### src/rtl/depadder.sv
// Receive-side inverse of the SHA-3 padder: buffers one rate block, strips the
// Keccak pad, and re-emits the message words with is_last/byte_num framing.
module depadder #(
  parameter int BLOCK_WORDS = 18
) (
  input  logic        clk,
  input  logic        reset,
  input  logic [31:0] in,
  input  logic        in_valid,
  input  logic        in_last,
  output logic        in_ready,
  output logic [31:0] out,
  output logic        out_valid,
  input  logic        out_ready,
  output logic        out_last,
  output logic [1:0]  byte_num,
  output logic        pad_error
);

  localparam int WW = $clog2(BLOCK_WORDS);
  localparam int PW = WW + 2;
  localparam logic [WW-1:0] LAST_W = WW'(BLOCK_WORDS - 1);
  localparam logic [PW-1:0] LAST_P = PW'(4 * BLOCK_WORDS - 1);

  typedef enum logic [1:0] {FILL, SCAN, EMIT} state_t;

  state_t        state, state_next;
  logic [31:0]   buffer [BLOCK_WORDS];
  logic [WW-1:0] wcnt;
  logic [WW-1:0] k;
  logic [WW-1:0] last_k;
  logic [PW-1:0] p;
  logic [PW-1:0] m;
  logic          final_blk;
  logic [31:0]   scan_word;
  logic [7:0]    scan_byte;
  logic          scan_hit;
  logic          scan_err;
  logic [31:0]   keep_mask;

  // Byte p of the block: word p/4, byte 0 of each word in the top lane.
  always_comb begin
    scan_word = buffer[p[PW-1:2]];
    case (p[1:0])
      2'd0:    scan_byte = scan_word[31:24];
      2'd1:    scan_byte = scan_word[23:16];
      2'd2:    scan_byte = scan_word[15:8];
      default: scan_byte = scan_word[7:0];
    endcase
  end

  // NOTE: every output of this block gets a default first, so no path can infer a latch.
  always_comb begin
    state_next = state;
    in_ready   = 1'b0;
    out_valid  = 1'b0;
    scan_hit   = 1'b0;
    scan_err   = 1'b0;
    unique case (state)
      FILL: begin
        in_ready = 1'b1;
        if (in_valid && wcnt == LAST_W) state_next = in_last ? SCAN : EMIT;
      end
      SCAN: begin
        if (p == LAST_P) begin
          if (scan_byte == 8'h81)      scan_hit = 1'b1;
          else if (scan_byte != 8'h80) scan_err = 1'b1;
        end else if (scan_byte == 8'h01) begin
          scan_hit = 1'b1;
        end else if (scan_byte != 8'h00 || p == '0) begin
          scan_err = 1'b1;
        end
        if (scan_hit)      state_next = EMIT;
        else if (scan_err) state_next = FILL;
      end
      EMIT: begin
        out_valid = 1'b1;
        if (out_ready && k == last_k) state_next = FILL;
      end
      default: state_next = FILL;
    endcase
  end

  // Non-final blocks always emit the full block; final blocks stop at word M/4.
  assign last_k   = final_blk ? m[PW-1:2] : LAST_W;
  assign out_last = (state == EMIT) && final_blk && (k == m[PW-1:2]);
  assign byte_num = out_last ? m[1:0] : 2'd0;

  always_comb begin
    case (m[1:0])
      2'd0:    keep_mask = 32'h0000_0000;
      2'd1:    keep_mask = 32'hFF00_0000;
      2'd2:    keep_mask = 32'hFFFF_0000;
      default: keep_mask = 32'hFFFF_FF00;
    endcase
  end

  assign out = out_valid ? (buffer[k] & (out_last ? keep_mask : 32'hFFFF_FFFF)) : 32'h0;

  // NOTE: sequential state uses non-blocking assignments so all registers update together.
  always_ff @(posedge clk) begin
    if (reset) state <= FILL;
    else       state <= state_next;
  end

  always_ff @(posedge clk) begin
    if (reset) begin
      wcnt      <= '0;
      k         <= '0;
      p         <= '0;
      m         <= '0;
      final_blk <= 1'b0;
      pad_error <= 1'b0;
    end else begin
      case (state)
        FILL: begin
          if (in_valid) begin
            if (wcnt == LAST_W) begin
              wcnt      <= '0;
              p         <= LAST_P;
              final_blk <= in_last;
              k         <= '0;
            end else begin
              wcnt <= wcnt + 1'b1;
            end
          end
        end
        SCAN: begin
          if (scan_hit)      m         <= p;
          else if (scan_err) pad_error <= 1'b1;
          else               p         <= p - 1'b1;
        end
        EMIT: begin
          if (out_ready) k <= (k == last_k) ? '0 : k + 1'b1;
        end
        default: ;
      endcase
    end
  end

  // NOTE: the block buffer is deliberately not reset; only words written in FILL are ever read.
  always_ff @(posedge clk) begin
    if (state == FILL && in_valid) buffer[wcnt] <= in;
  end

endmodule

### config.mk
export PLATFORM = ihp-sg13g2
export DESIGN_NAME = depadder
export DESIGN_NICKNAME = d
export VERILOG_FILES = /design/src/rtl/depadder.sv
export SDC_FILE = /design/constraint.sdc
export NUM_CORES = 1
export LEC_CHECK = 0
export BUFFER_PORTS_ARGS = -buffer_cell sg13g2_buf_2
export CORE_MARGIN = 20
export CORE_UTILIZATION = 40
export CTS_CLUSTER_DIAMETER = 60
export DETAILED_ROUTE_END_ITERATION = 7
export GPL_ROUTABILITY_DRIVEN = 0
export PLACE_DENSITY = 0.6
export SLEW_MARGIN = 25
export SYNTH_ARGS = -nofsm -noshare
export SYNTH_HDL_FRONTEND = slang
export SYNTH_SLANG_ARGS = --single-unit
### constraint.sdc
create_clock -name clk -period 2.3 [get_ports clk]
set_clock_uncertainty 0.15 [all_clocks]
set_input_delay 0.115 -clock clk [delete_from_list [all_inputs] [get_ports clk]]
set_output_delay 0.115 -clock clk [all_outputs]
set_load 0.02 [all_outputs]
**After elaboration in Yosys (flattened, before gate mapping)**

Memories as Yosys holds them, arrays and structs flattened. A register that Yosys moved wholly into a read port is not among the register bits.
Cells that the tools add are included.

- Flip-flop bits (word level): 28
- Memory bits (writable): 576
- Bits of input ports: 37
- Output and inout bits: 38
- Logic and storage cells: 97
- Memories: 1

Memories:

| name | depth | bits a word | rd ports | clocked after Yosys merged registers in | wr ports | line | RTL |
|---|---|---|---|---|---|---|---|
| buffer | 18 | 32 | 2 | 2 | 1 | 28 | `logic [31:0] buffer [BLOCK_WORDS];` |

- $add $sub $neg: 3
- Equality and inequality tests: 21
- Multiplexer cells: 43
- Bitwise gates (word level): 2
- Reduce and logical (&&, ||, !) cells: 20

Operators with widths:

| operator | count |
|---|---|
| case mux 32 bit (3 select lines) | 1 |
| 2-to-1 mux 32 bit | 2 |
| 2-to-1 mux 5 bit | 10 |
| AND 32 bit | 1 |
| 2-to-1 mux 7 bit | 4 |
| case mux 8 bit (3 select lines) | 1 |
| 2-to-1 mux 1 bit | 16 |
| inequality test 2 bit (second input constant) | 7 |
| case mux 7 bit (2 select lines) | 1 |
| 2-to-1 mux 2 bit | 6 |
| adder 5 x 1 -> 5 bit (second input constant) | 2 |
| == test 5 bit | 2 |
| case mux 5 bit (2 select lines) | 1 |
| AND reduction 3 bit | 3 |
| == test 8 x 1 -> 1 bit (second input constant) | 1 |
| == test 8 bit (second input constant) | 1 |
| inequality test 8 bit (second input constant) | 1 |
| nonzero test 8 bit | 1 |
| == test 7 bit (second input constant) | 1 |
| logical NOT 7 bit | 1 |
| subtractor 7 x 1 -> 7 bit (second input constant) | 1 |
| == test 2 x 1 -> 1 bit (second input constant) | 3 |
| == test 2 bit (second input constant) | 3 |
| logical NOT 2 bit | 3 |
| 10 further kinds | 16 |

**Logic depth before layout (Yosys ltp)**

Gate-level depths: netlist (run 1).

- Word-level depth: 14
- Depth in mapped cells: 16
- Gate-level depth less buffers: 10

**Worst setup path before layout (run 1)**

No wires, ideal clock.

- Path kind: register -> register
- From: register (tool-made name)
- To: register m[1]
- Arrival time: 1.800 ns
- Data required time: 2.033 ns
- Setup slack: 0.233 ns
- Cell stages (with the launch flop): 15
- Path through: dfrbpq_1 -> buf_16 -> mux2_1 -> o21ai_1 -> buf_2 -> nand4_1 -> a221oi_1 -> nand4_1 -> or3_1 -> a221oi_1 -> buf_2 -> nand3_1 -> buf_4 -> mux2_1 -> and2_1

RTL lines:

| element | line | RTL |
|---|---|---|
| end signal, assigned | 129 | `if (scan_hit) m <= p;` |
| end, declared | 33 | `logic [PW-1:0] m;` |

==> results of run 1 <==
## per-layer routing
layer	up-vias	part of all wire
Metal1	11680	-
Metal2	11340	0.51
Metal3	587	0.45
Metal4	19	0.032
Metal5	-	0.0014
## worst max-delay path: stages (launching register included)
cell	delay, ns
dfrbpq_2	0.24
buf_8	0.13
buf_16	0.09
buf_8	0.07
mux4_1	0.24
a22oi_1	0.09
a221oi_1	0.17
nor2_1	0.12
nand4_1	0.23
or2_1	0.17
buf_1	0.09
nor3_2	0.08
a21oi_2	0.15
o21ai_1	0.22
a21oi_2	0.10
## path summary, 6_finish.rpt
| kind | slack, ns | endpoint | cells past startpoint |
|---|---|---|---|
| worst min-delay path | 0.15 | pad_error | 2 |
| worst max-delay path | -0.17 | flop | 14 |
| worst max register to register | -0.17 | flop | 14 |
| worst min register to register | 0.15 | pad_error | 2 |
## kinds of logic after synthesis
group / count (synthesis) / share of synthesized area
AOI/OAI and AO/OA: 223 / 0.03754
and+or+nand+nor: 584 / 0.08378
DFF: 614 / 0.5069
xor gates and xnor gates: 12 / 0.002935
muxes: 833 / 0.3240
buffers and inverters: 305 / 0.04476
other: 1 / 0.0001223
## through the flow
| stage | TNS, ns | hold WS, ns | power, mW |
|---|---|---|---|
| final | -2.295 | 0.1492 | 29.26 |
| after global routing | -4.137 | 0.1091 | 29.92 |
| after CTS | -0.9842 | 0.09486 | 29.25 |
| after detailed placement | -5.159 | 0.1502 | 17.80 |
| after global placement | -4.029 | 0.1470 | 17.76 |
| after floorplan | 0 | 0.06601 | 17.22 |
## area by class of cell
cell class	instances	area, µm²
clock inverters	35	235.9
clock buffers	126	5541
tie cells	614	4456
repair buffers	628	7103
flip-flops and latches	614	30090
inverters	19	110.7
multi-input cells	1652	26780
fillers	7873	72650
## power by group
part | switching [mW] | total, mW | internal, mW
Clock | 3.71 | 11.5 | 7.76
Combinational | 0.774 | 1.85 | 1.08
Sequential | 0.438 | 15.9 | 15.5
Total | 4.92 | 29.3 | 24.3
## state kept, by name, summed over array words and instances (netlist names), named ones only
signal	flops
pad_error	1
wcnt	5
p	7
final_blk	1
k	5
buffer	576
state	2
m	7
## synth_stat cells, types with 6 or more instances
| master | n | area share |
|---|---|---|
| buf_4 | 21 | 0.0051 |
| xor2_1 | 7 | 0.0017 |
| nand3_1 | 55 | 0.0084 |
| nand2_1 | 73 | 0.0089 |
| buf_1 | 206 | 0.025 |
| or2_1 | 20 | 0.0031 |
| a221oi_1 | 27 | 0.0066 |
| nand4_1 | 9 | 0.0017 |
| buf_8 | 12 | 0.0048 |
| a21oi_1 | 50 | 0.0076 |
| dfrbpq_1 | 614 | 0.51 |
| nor3_1 | 93 | 0.014 |
| and2_1 | 18 | 0.0028 |
| nand2b_1 | 85 | 0.013 |
| nor2_1 | 173 | 0.021 |
| mux4_1 | 206 | 0.13 |
| nor2b_1 | 21 | 0.0032 |
| mux2_1 | 627 | 0.19 |
| a22oi_1 | 17 | 0.0031 |
| buf_2 | 46 | 0.0070 |
| inv_1 | 15 | 0.0014 |
| a21o_1 | 6 | 0.0013 |
| o21ai_1 | 122 | 0.019 |
| nor4_1 | 22 | 0.0040 |
## repair_timing
action	in CTS	in global routing
hold buffers	37	0
setup buffers	15	15
gates cloned	0	0
gates resized for setup	63	45
setup endpoints to repair	46	48
endpoints found under the hold margin	433	0
pin swaps	40	37
==> run metrics, run 1 <==
row count=approximately 100; RSZ-0062 raised after global routing=yes; Core ar.=approximately 0.15 mm²; startpoint types=flop; Nets=3674; H-tree levels=4; DRC=0; Initial Util=0.4038; DP Cell Count=3461; Seq/Total Area, Yosys=0.5069; vias post-DR=around 24000; Finish-stage setup viols=21; fmax=slightly above 400 MHz; Post-Syn Instances=roughly 2600; Tapcells=0; GRT Max-Usage Layer=Metal2; Final Max Tran Viols=0; Period minus WS final=2.465 ns; most common cell after layout, fill and taps aside=mux2_1; first-pass GRT wire length=214.2 mm; TritonCTS clock tree=built; Fin. Hold Viols=0; clk slew on worst S/H paths=roughly 0.030 ns; GR Util Metal3=0.1725; Yosys warning total=1; GRT Residual Overflow=0; gr usage total=0.1050; hold path startpoint=pad_error; leak pwr=approximately 5100 nW; post-route ant nets=0; Metal2 wire length=76.76 mm; CP max FO=7; most frequent cells in the layout=mux2_1 (626), tiehi (614), dfrbpq_1 (609); final WL=149.5 mm; largest net degree at the start of global routing=17; Synth Flop Type=dfrbpq_1; die height=425.2 µm; Worst Slack Setup Final=-0.1653 ns; Max Cap Viol=0; die width=around 430 µm; mean area per synthesized cell=between 20 and 25 µm²; Clock Latency Late Sink=~0.35 ns; Routed Metal3 length=67.69 mm; HP Class=reg2reg; P&R area growth vs syn=25.24%; Worst-Margin Slew=around 0.42 ns; Worst setup EP type=flop; WS Path Type=reg2reg; Mapped Area=roughly 0.059 mm²; clk root buf=buf_16; CTS Buf Count=roughly 110; Metal4 WL=4.815 mm; Worst Path Arrival=between 2 and 3 ns; Clock Tree Buf Depth=3; routed vias/inst=between 6 and 7; Finished Layout Cells=3688; Util after Layout=0.5057; failing checks=max-fanout violations, negative setup slack; initial antenna violation count=1; pins over their fanout limit=1; Pre-antenna DRT Iters=5; worst slack, placed=-0.3074 ns; drt initial violations=~1500; WP data required=between 2 and 2.5 ns; Metal4 global-route usage=0.003003; CTS sink count=614; vias in the first global route=approximately 25000; status=finished with violations; Cell Area, Placed=approximately 0.067 mm²; overall die area=0.1808 mm²; layout cell share with drive strength beyond 1=0.1323; Design Area, Final=around 0.074 mm²; synth unique cells=34; Synth Register Bits=roughly 610; total I/O pin count=75; Detailed Place HPWL=115.0 mm; Slew headroom=0.8334; peak supply drop=0.007476 V; GR Metal2 Demand/Resource=0.2523; Diodes inserted=0; ratio of final minimum period to clock period=1.072; pwr/cell area=393.8 mW/mm²; Port Buf Inserts=74; Routed WL per cell=40.53 µm
(Power assumes the default switching activity.)
==> inputs of run 2 (changes only) <==
--- a/config.mk
+++ b/config.mk
@@ -12,6 +12,7 @@
 export DETAILED_ROUTE_END_ITERATION = 7
 export GPL_ROUTABILITY_DRIVEN = 0
 export PLACE_DENSITY = 0.6
+export RECOVER_POWER = 50
 export SLEW_MARGIN = 25
 export SYNTH_ARGS = -nofsm -noshare
 export SYNTH_HDL_FRONTEND = slang
==> run 2 against run 1 <==
  * The flow still finishes with violations (max-fanout violations, negative setup slack)
  * Sequential cell count unchanged
  * Largest cell class unchanged
  * Via count about the same
  * Count of clock-buffer cells in the layout unchanged
  * Sequential power about the same
  * Critical path depth up 1
  * Maximum frequency about the same
  * Design area down 0.22%
  * Worst hold slack worse by 0.0020 ns
  * Die area unchanged
  * Clock power about the same
  * Largest power group unchanged
  * Non-clock buffer count unchanged
==> run metrics, run 2 (synthesized netlist as in run 1, its figures left out) <==
Final Max Tran Viols=0; CP max stage delay=0.23 ns; total power=a little under 30 mW; routed vias/inst=around 6.4; CTS Buf Count=108; clk root buf=buf_16; fillers=slightly below 8000; area of the multi-input gates=0.02678 mm²; Detailed Place HPWL=~110 mm; Util after Layout=0.5046; Diodes inserted=0; Design Area, Final=roughly 0.074 mm²; max reg flops=around 580; Seq. cell area=~0.030 mm²; vias in the first global route=24880; clk slew on worst S/H paths=0.02 ns; RSZ-0062 raised after global routing=yes; CTS sink count=614; Worst Path Arrival=roughly 2.5 ns; Largest Register=buffer; Tapcells=0; initial antenna violation count=1; DP Cell Count=approximately 3500; largest net degree at the start of global routing=17; Worst Slack Setup Final=-0.1639 ns; Core ar.=0.1470 mm²; P&R area growth vs syn=24.96%; pwr/cell area=roughly 390 mW/mm²; Routed Metal3 length=just under 70 mm; DRC=0; status=finished with violations; final WL=about 150 mm; WP data required=roughly 2.4 ns; H-tree levels=4; die height=~430 µm; Finish-stage setup viols=27; CP bufs+invs=5; ratio of final minimum period to clock period=1.071; total I/O pin count=75; Routed WL per cell=between 40 and 50 µm; WS Path Type=reg2reg; overall die area=about 0.18 mm²; setup tns final=-2.482 ns; most common cell after layout, fill and taps aside=mux2_1; Metal2 wire length=76.56 mm; first-pass GRT wire length=roughly 210 mm; Cell Area, Placed=between 0.06 and 0.07 mm²; Metal4 WL=4.818 mm; gr usage total=0.1050; CP max FO=7; top flop regs=buffer x576, m x7, p x7; die width=~430 µm; hold path startpoint=pad_error; most frequent cells in the layout=mux2_1 (626), tiehi (614), dfrbpq_1 (609); startpoint types=flop; row count=around 100; Worst-Margin Slew=approximately 0.58 ns; FF-to-FF path depth=15; setup slack, reg-to-reg=-0.16 ns; fmax=a little over 400 MHz; failing checks=max-fanout violations, negative setup slack; leak pwr=~5100 nW; CP cell instances=buf_8 > buf_16 > buf_16 > mux2_1 > o21ai_1 > nor2_1 > a22oi_1 > nand4_1 > or4_1 > a221oi_1 > buf_2 > buf_1 > a21oi_2 > o21ai_1 > a21oi_2; drt initial violations=between 1000 and 1500; delay-heaviest family, CP=compound AO/OA/AOI/OAI gates; pins over their fanout limit=1; worst hold stages=2; Worst Hold Slack=approximately 0.15 ns; worst slack, placed=-0.3074 ns; hold endpoint=pad_error; Nets=3674; Port Buf Inserts=74; layout cell share with drive strength beyond 1=0.1245; Initial Util=0.4038; HP Class=reg2reg; Fin. Hold Viols=0; Finished Layout Cells=around 3700; Slew headroom=0.7694; post-route ant nets=0; GRT Residual Overflow=0; TritonCTS clock tree=built; slowest CP cell=or4_1; peak supply drop=0.007472 V; Period minus WS final=about 2.5 ns; Pre-antenna DRT Iters=5; vias post-DR=approximately 24000; Clock Latency Late Sink=0.36 ns; Max Cap Viol=0; Clock Tree Buf Depth=3; Worst setup EP type=flop
-- run 2: cell types whose count changed in the layout (fill, tap and decap cells not counted) --
cell / delta
buf_1: +29
buf_2: -17
buf_4: -7
buf_8: -5
-- run 2: cell type report --
class                   instances  share of cell area
tie cells                     614             0.06009
inverters                      19            0.001492
multi-input cells            1652              0.3612
clock buffers                 126             0.07472
flip-flops and latches        614              0.4057
repair buffers                628             0.09359
clock inverters                35            0.003181
-- run 2: tightest hold or removal path: stages, from the launching register on --
cell	delay (ns)
dfrbpq_1	0.18
nor2_2	0.05
nor2_1	0.03
-- run 2: power breakdown --
part	switching [mW]	internal (mW)
combinational	0.771	1.08
sequential	0.438	15.5
clock	3.71	7.76
total	4.92	24.3
-- run 2: worst max path at each step --
stage / start / endpoint / slack [ns] / depth (start not counted)
after floorplan: flop / m[1] / 0.23 / 14
after global placement: flop / m[2] / -0.23 / 16
after detailed placement: flop / m[3] / -0.31 / 19
after CTS: flop / m[1] / -0.11 / 15
after global routing: flop / flop / -0.25 / 14
final: flop / flop / -0.16 / 15
-- run 2: timing repair --
action / CTS / global route
hold buffers: 37 / 0
gates resized for setup: 63 / 45
endpoints found under the setup margin: 46 / 48
pin swaps: 40 / 37
hold endpoints to repair: 433 / 0
setup buffers: 15 / 15
-- run 2: routing by layer --
| layer | vias up | global-route usage | part of all wire |
|---|---|---|---|
| Metal5 | - | 0 | 0.000040 |
| Metal4 | 6 | 0.003003 | 0.032 |
| Metal3 | 569 | 0.1725 | 0.45 |
| Metal2 | 11370 | 0.2523 | 0.51 |
| Metal1 | 11680 | - | - |
==> inputs of run 3 (changes only) <==
--- a/config.mk
+++ b/config.mk
@@ -13,6 +13,7 @@
 export GPL_ROUTABILITY_DRIVEN = 0
 export PLACE_DENSITY = 0.6
 export RECOVER_POWER = 50
+export SETUP_SLACK_MARGIN = 0.2
 export SLEW_MARGIN = 25
 export SYNTH_ARGS = -nofsm -noshare
 export SYNTH_HDL_FRONTEND = slang
==> run 3 against run 2 <==
  * The flow still finishes with violations (max-fanout violations, negative setup slack)
  * Count of clock-buffer cells in the layout unchanged
  * First-iteration DRC count increased by 3.8%
  * Clock power about the same
  * Via count up 0.11%
  * Non-clock buffer count grew 15
  * Global-route usage about the same
  * Maximum frequency increased by 0.59%
  * Register-to-register slack barely moved
  * Critical path type unchanged
==> run metrics, run 3 (synthesized netlist as in run 1, its figures left out) <==
TritonCTS clock tree=built; die height=425.2 µm; gr usage total=0.1052; Clock Latency Late Sink=roughly 0.35 ns; GR Metal2 Demand/Resource=0.2528; Nets=~3700; Worst-Margin Slew=0.5501 ns; Metal4 global-route usage=0.003255; FF-to-FF path depth=15; Period minus WS final=2.449 ns; Pre-antenna DRT Iters=4; HP Class=reg2reg; Largest Register=buffer; top flop regs=buffer x576, m x7, p x7; largest net degree at the start of global routing=17; CP max FO=7; CP bufs+invs=5; post-route ant nets=0; startpoint types=flop; WP data required=between 2 and 2.5 ns; clk slew on worst S/H paths=around 0.020 ns; Design Area, Final=~0.075 mm²; CP max stage delay=approximately 0.19 ns; Initial Util=0.4038; Crit path top cell by count=buf_8; GR Util Metal3=0.1724; GRT Max-Usage Layer=Metal2; Worst setup EP type=flop; total I/O pin count=75; failing checks=max-fanout violations, negative setup slack; first-pass GRT wire length=214.5 mm; Fin. Hold Viols=0; Slew headroom=0.7806; CP cell instances=buf_8 > buf_8 > mux2_1 > o21ai_1 > buf_1 > nor3_1 > a221oi_1 > nand4_1 > or3_1 > a221oi_1 > buf_2 > nand3b_1 > buf_8 > or3_1 > a21oi_1; routed vias/inst=~6.4; setup slack, reg-to-reg=-0.15 ns; Core ar.=~0.15 mm²; Clock power frac=0.392; Diodes inserted=0; layout cell share with drive strength beyond 1=0.1372; CTS Buf Count=about 110; most common cell after layout, fill and taps aside=mux2_1; row count=about 100; slowest CP cell=dfrbpq_2; leak pwr=roughly 5000 nW; delay-heaviest family, CP=simple AND/OR/NAND/NOR gates; ratio of final minimum period to clock period=1.065; GRT Residual Overflow=0; fillers=between 7000 and 8000; worst slack, placed=-0.3074 ns; drt initial violations=1539; vias in the first global route=24910; max reg flops=576; die width=between 400 and 500 µm; worst hold stages=2; Clock Tree Buf Depth=3; clk root buf=buf_16; sequential share of power=0.545; area of the multi-input gates=approximately 0.027 mm²; status=finished with violations; initial antenna violation count=1; Detailed Place HPWL=about 110 mm; Port Buf Inserts=74; vias post-DR=23650; Finish-stage setup viols=38; hold endpoint=pad_error; R2R Path End=p[5]; Worst Slack Setup Final=-0.1495 ns; peak supply drop=around 0.0075 V; overall die area=approximately 0.18 mm²; Psw=approximately 5 mW; final WL=around 150 mm; Routed WL per cell=a little over 40 µm; CTS sink count=614; Final Max Tran Viols=0; RSZ-0062 raised after global routing=yes; Tapcells=0; Cell Area, Placed=0.06691 mm²; P&R area growth vs syn=26.20%; Worst Path Arrival=around 2.5 ns; H-tree levels=4; Max Cap Viol=0; Sw Ratio=0.1683; Seq. cell area=between 0.03 and 0.04 mm²; pins over their fanout limit=1; pwr/cell area=390.8 mW/mm²; WS Path Type=reg2reg; Comb power frac=0.063; hold path startpoint=pad_error; Int Pwr=around 24 mW; fmax=408.3 MHz; DRC=0; most frequent cells in the layout=mux2_1 (626), tiehi (614), dfrbpq_1 (606); setup tns final=-2.436 ns
-- run 3: cell types whose count changed in the layout (fill, tap and decap cells not counted), sizes merged --
cell	before	now
buf	717	732
-- run 3: repair_timing --
item,in CTS,in global routing
gates resized for setup,119,93
setup endpoints to repair,56,178
setup buffers,25,19
pin swaps,48,45
hold buffers,37,0
endpoints found under the hold margin,434,0
-- run 3: layer usage --
metal | vias to the layer above | routed length [µm]
Metal1 | 11720 | -
Metal2 | 11330 | 77070
Metal3 | 583 | 67730
Metal4 | 12 | 4756
Metal5 | - | 78
-- run 3: stage by stage --
step / utilization / cells / power [mW] / hold WS, ns
final: 0.5096 / 3703 / 29.27 / 0.1565
after global routing: 0.5096 / 3703 / 29.92 / 0.1092
after CTS: 0.5052 / 3684 / 29.25 / 0.09488
after detailed placement: 0.4553 / 3461 / 17.80 / 0.1502
after global placement: 0.4552 / 3460 / 17.76 / 0.1470
after floorplan: - / 3185 / 17.22 / 0.06601
-- run 3: power groups by stage --
| stage | registers, mW | logic [mW] | clock network (mW) |
|---|---|---|---|
| finish | 15.9 | 1.86 | 11.5 |
| detailed placement | 16.0 | 1.76 | 0 |
| global placement | 16.0 | 1.74 | 0 |
| CTS | 15.9 | 1.83 | 11.5 |
| floorplan | 15.8 | 1.37 | 0 |
| global route | 16.0 | 2.01 | 11.9 |
-- run 3: area by class of cell --
class                   instances  area share
clock buffers                 126     0.07399
inverters                      19    0.001551
flip-flops and latches        614      0.4018
repair buffers                643      0.1017
multi-input cells            1652      0.3582
tie cells                     614     0.05950
clock inverters                35    0.003150
-- run 3: worst min-delay path: cells and delay by family, from the launching register on --
family	cells	cell delay (ns)
flops	1	0.18
simple gates	2	0.09
-- run 3: how the worst max path moves through the flow --
stage | start | endpoint | slack [ns] | cells after the start
after global routing | flop | m[5] | -0.22 | 17
after detailed placement | flop | m[3] | -0.31 | 19
after floorplan | flop | m[1] | 0.23 | 14
after global placement | flop | m[2] | -0.23 | 16
final | flop | p[5] | -0.15 | 15
after CTS | flop | m[1] | -0.10 | 15
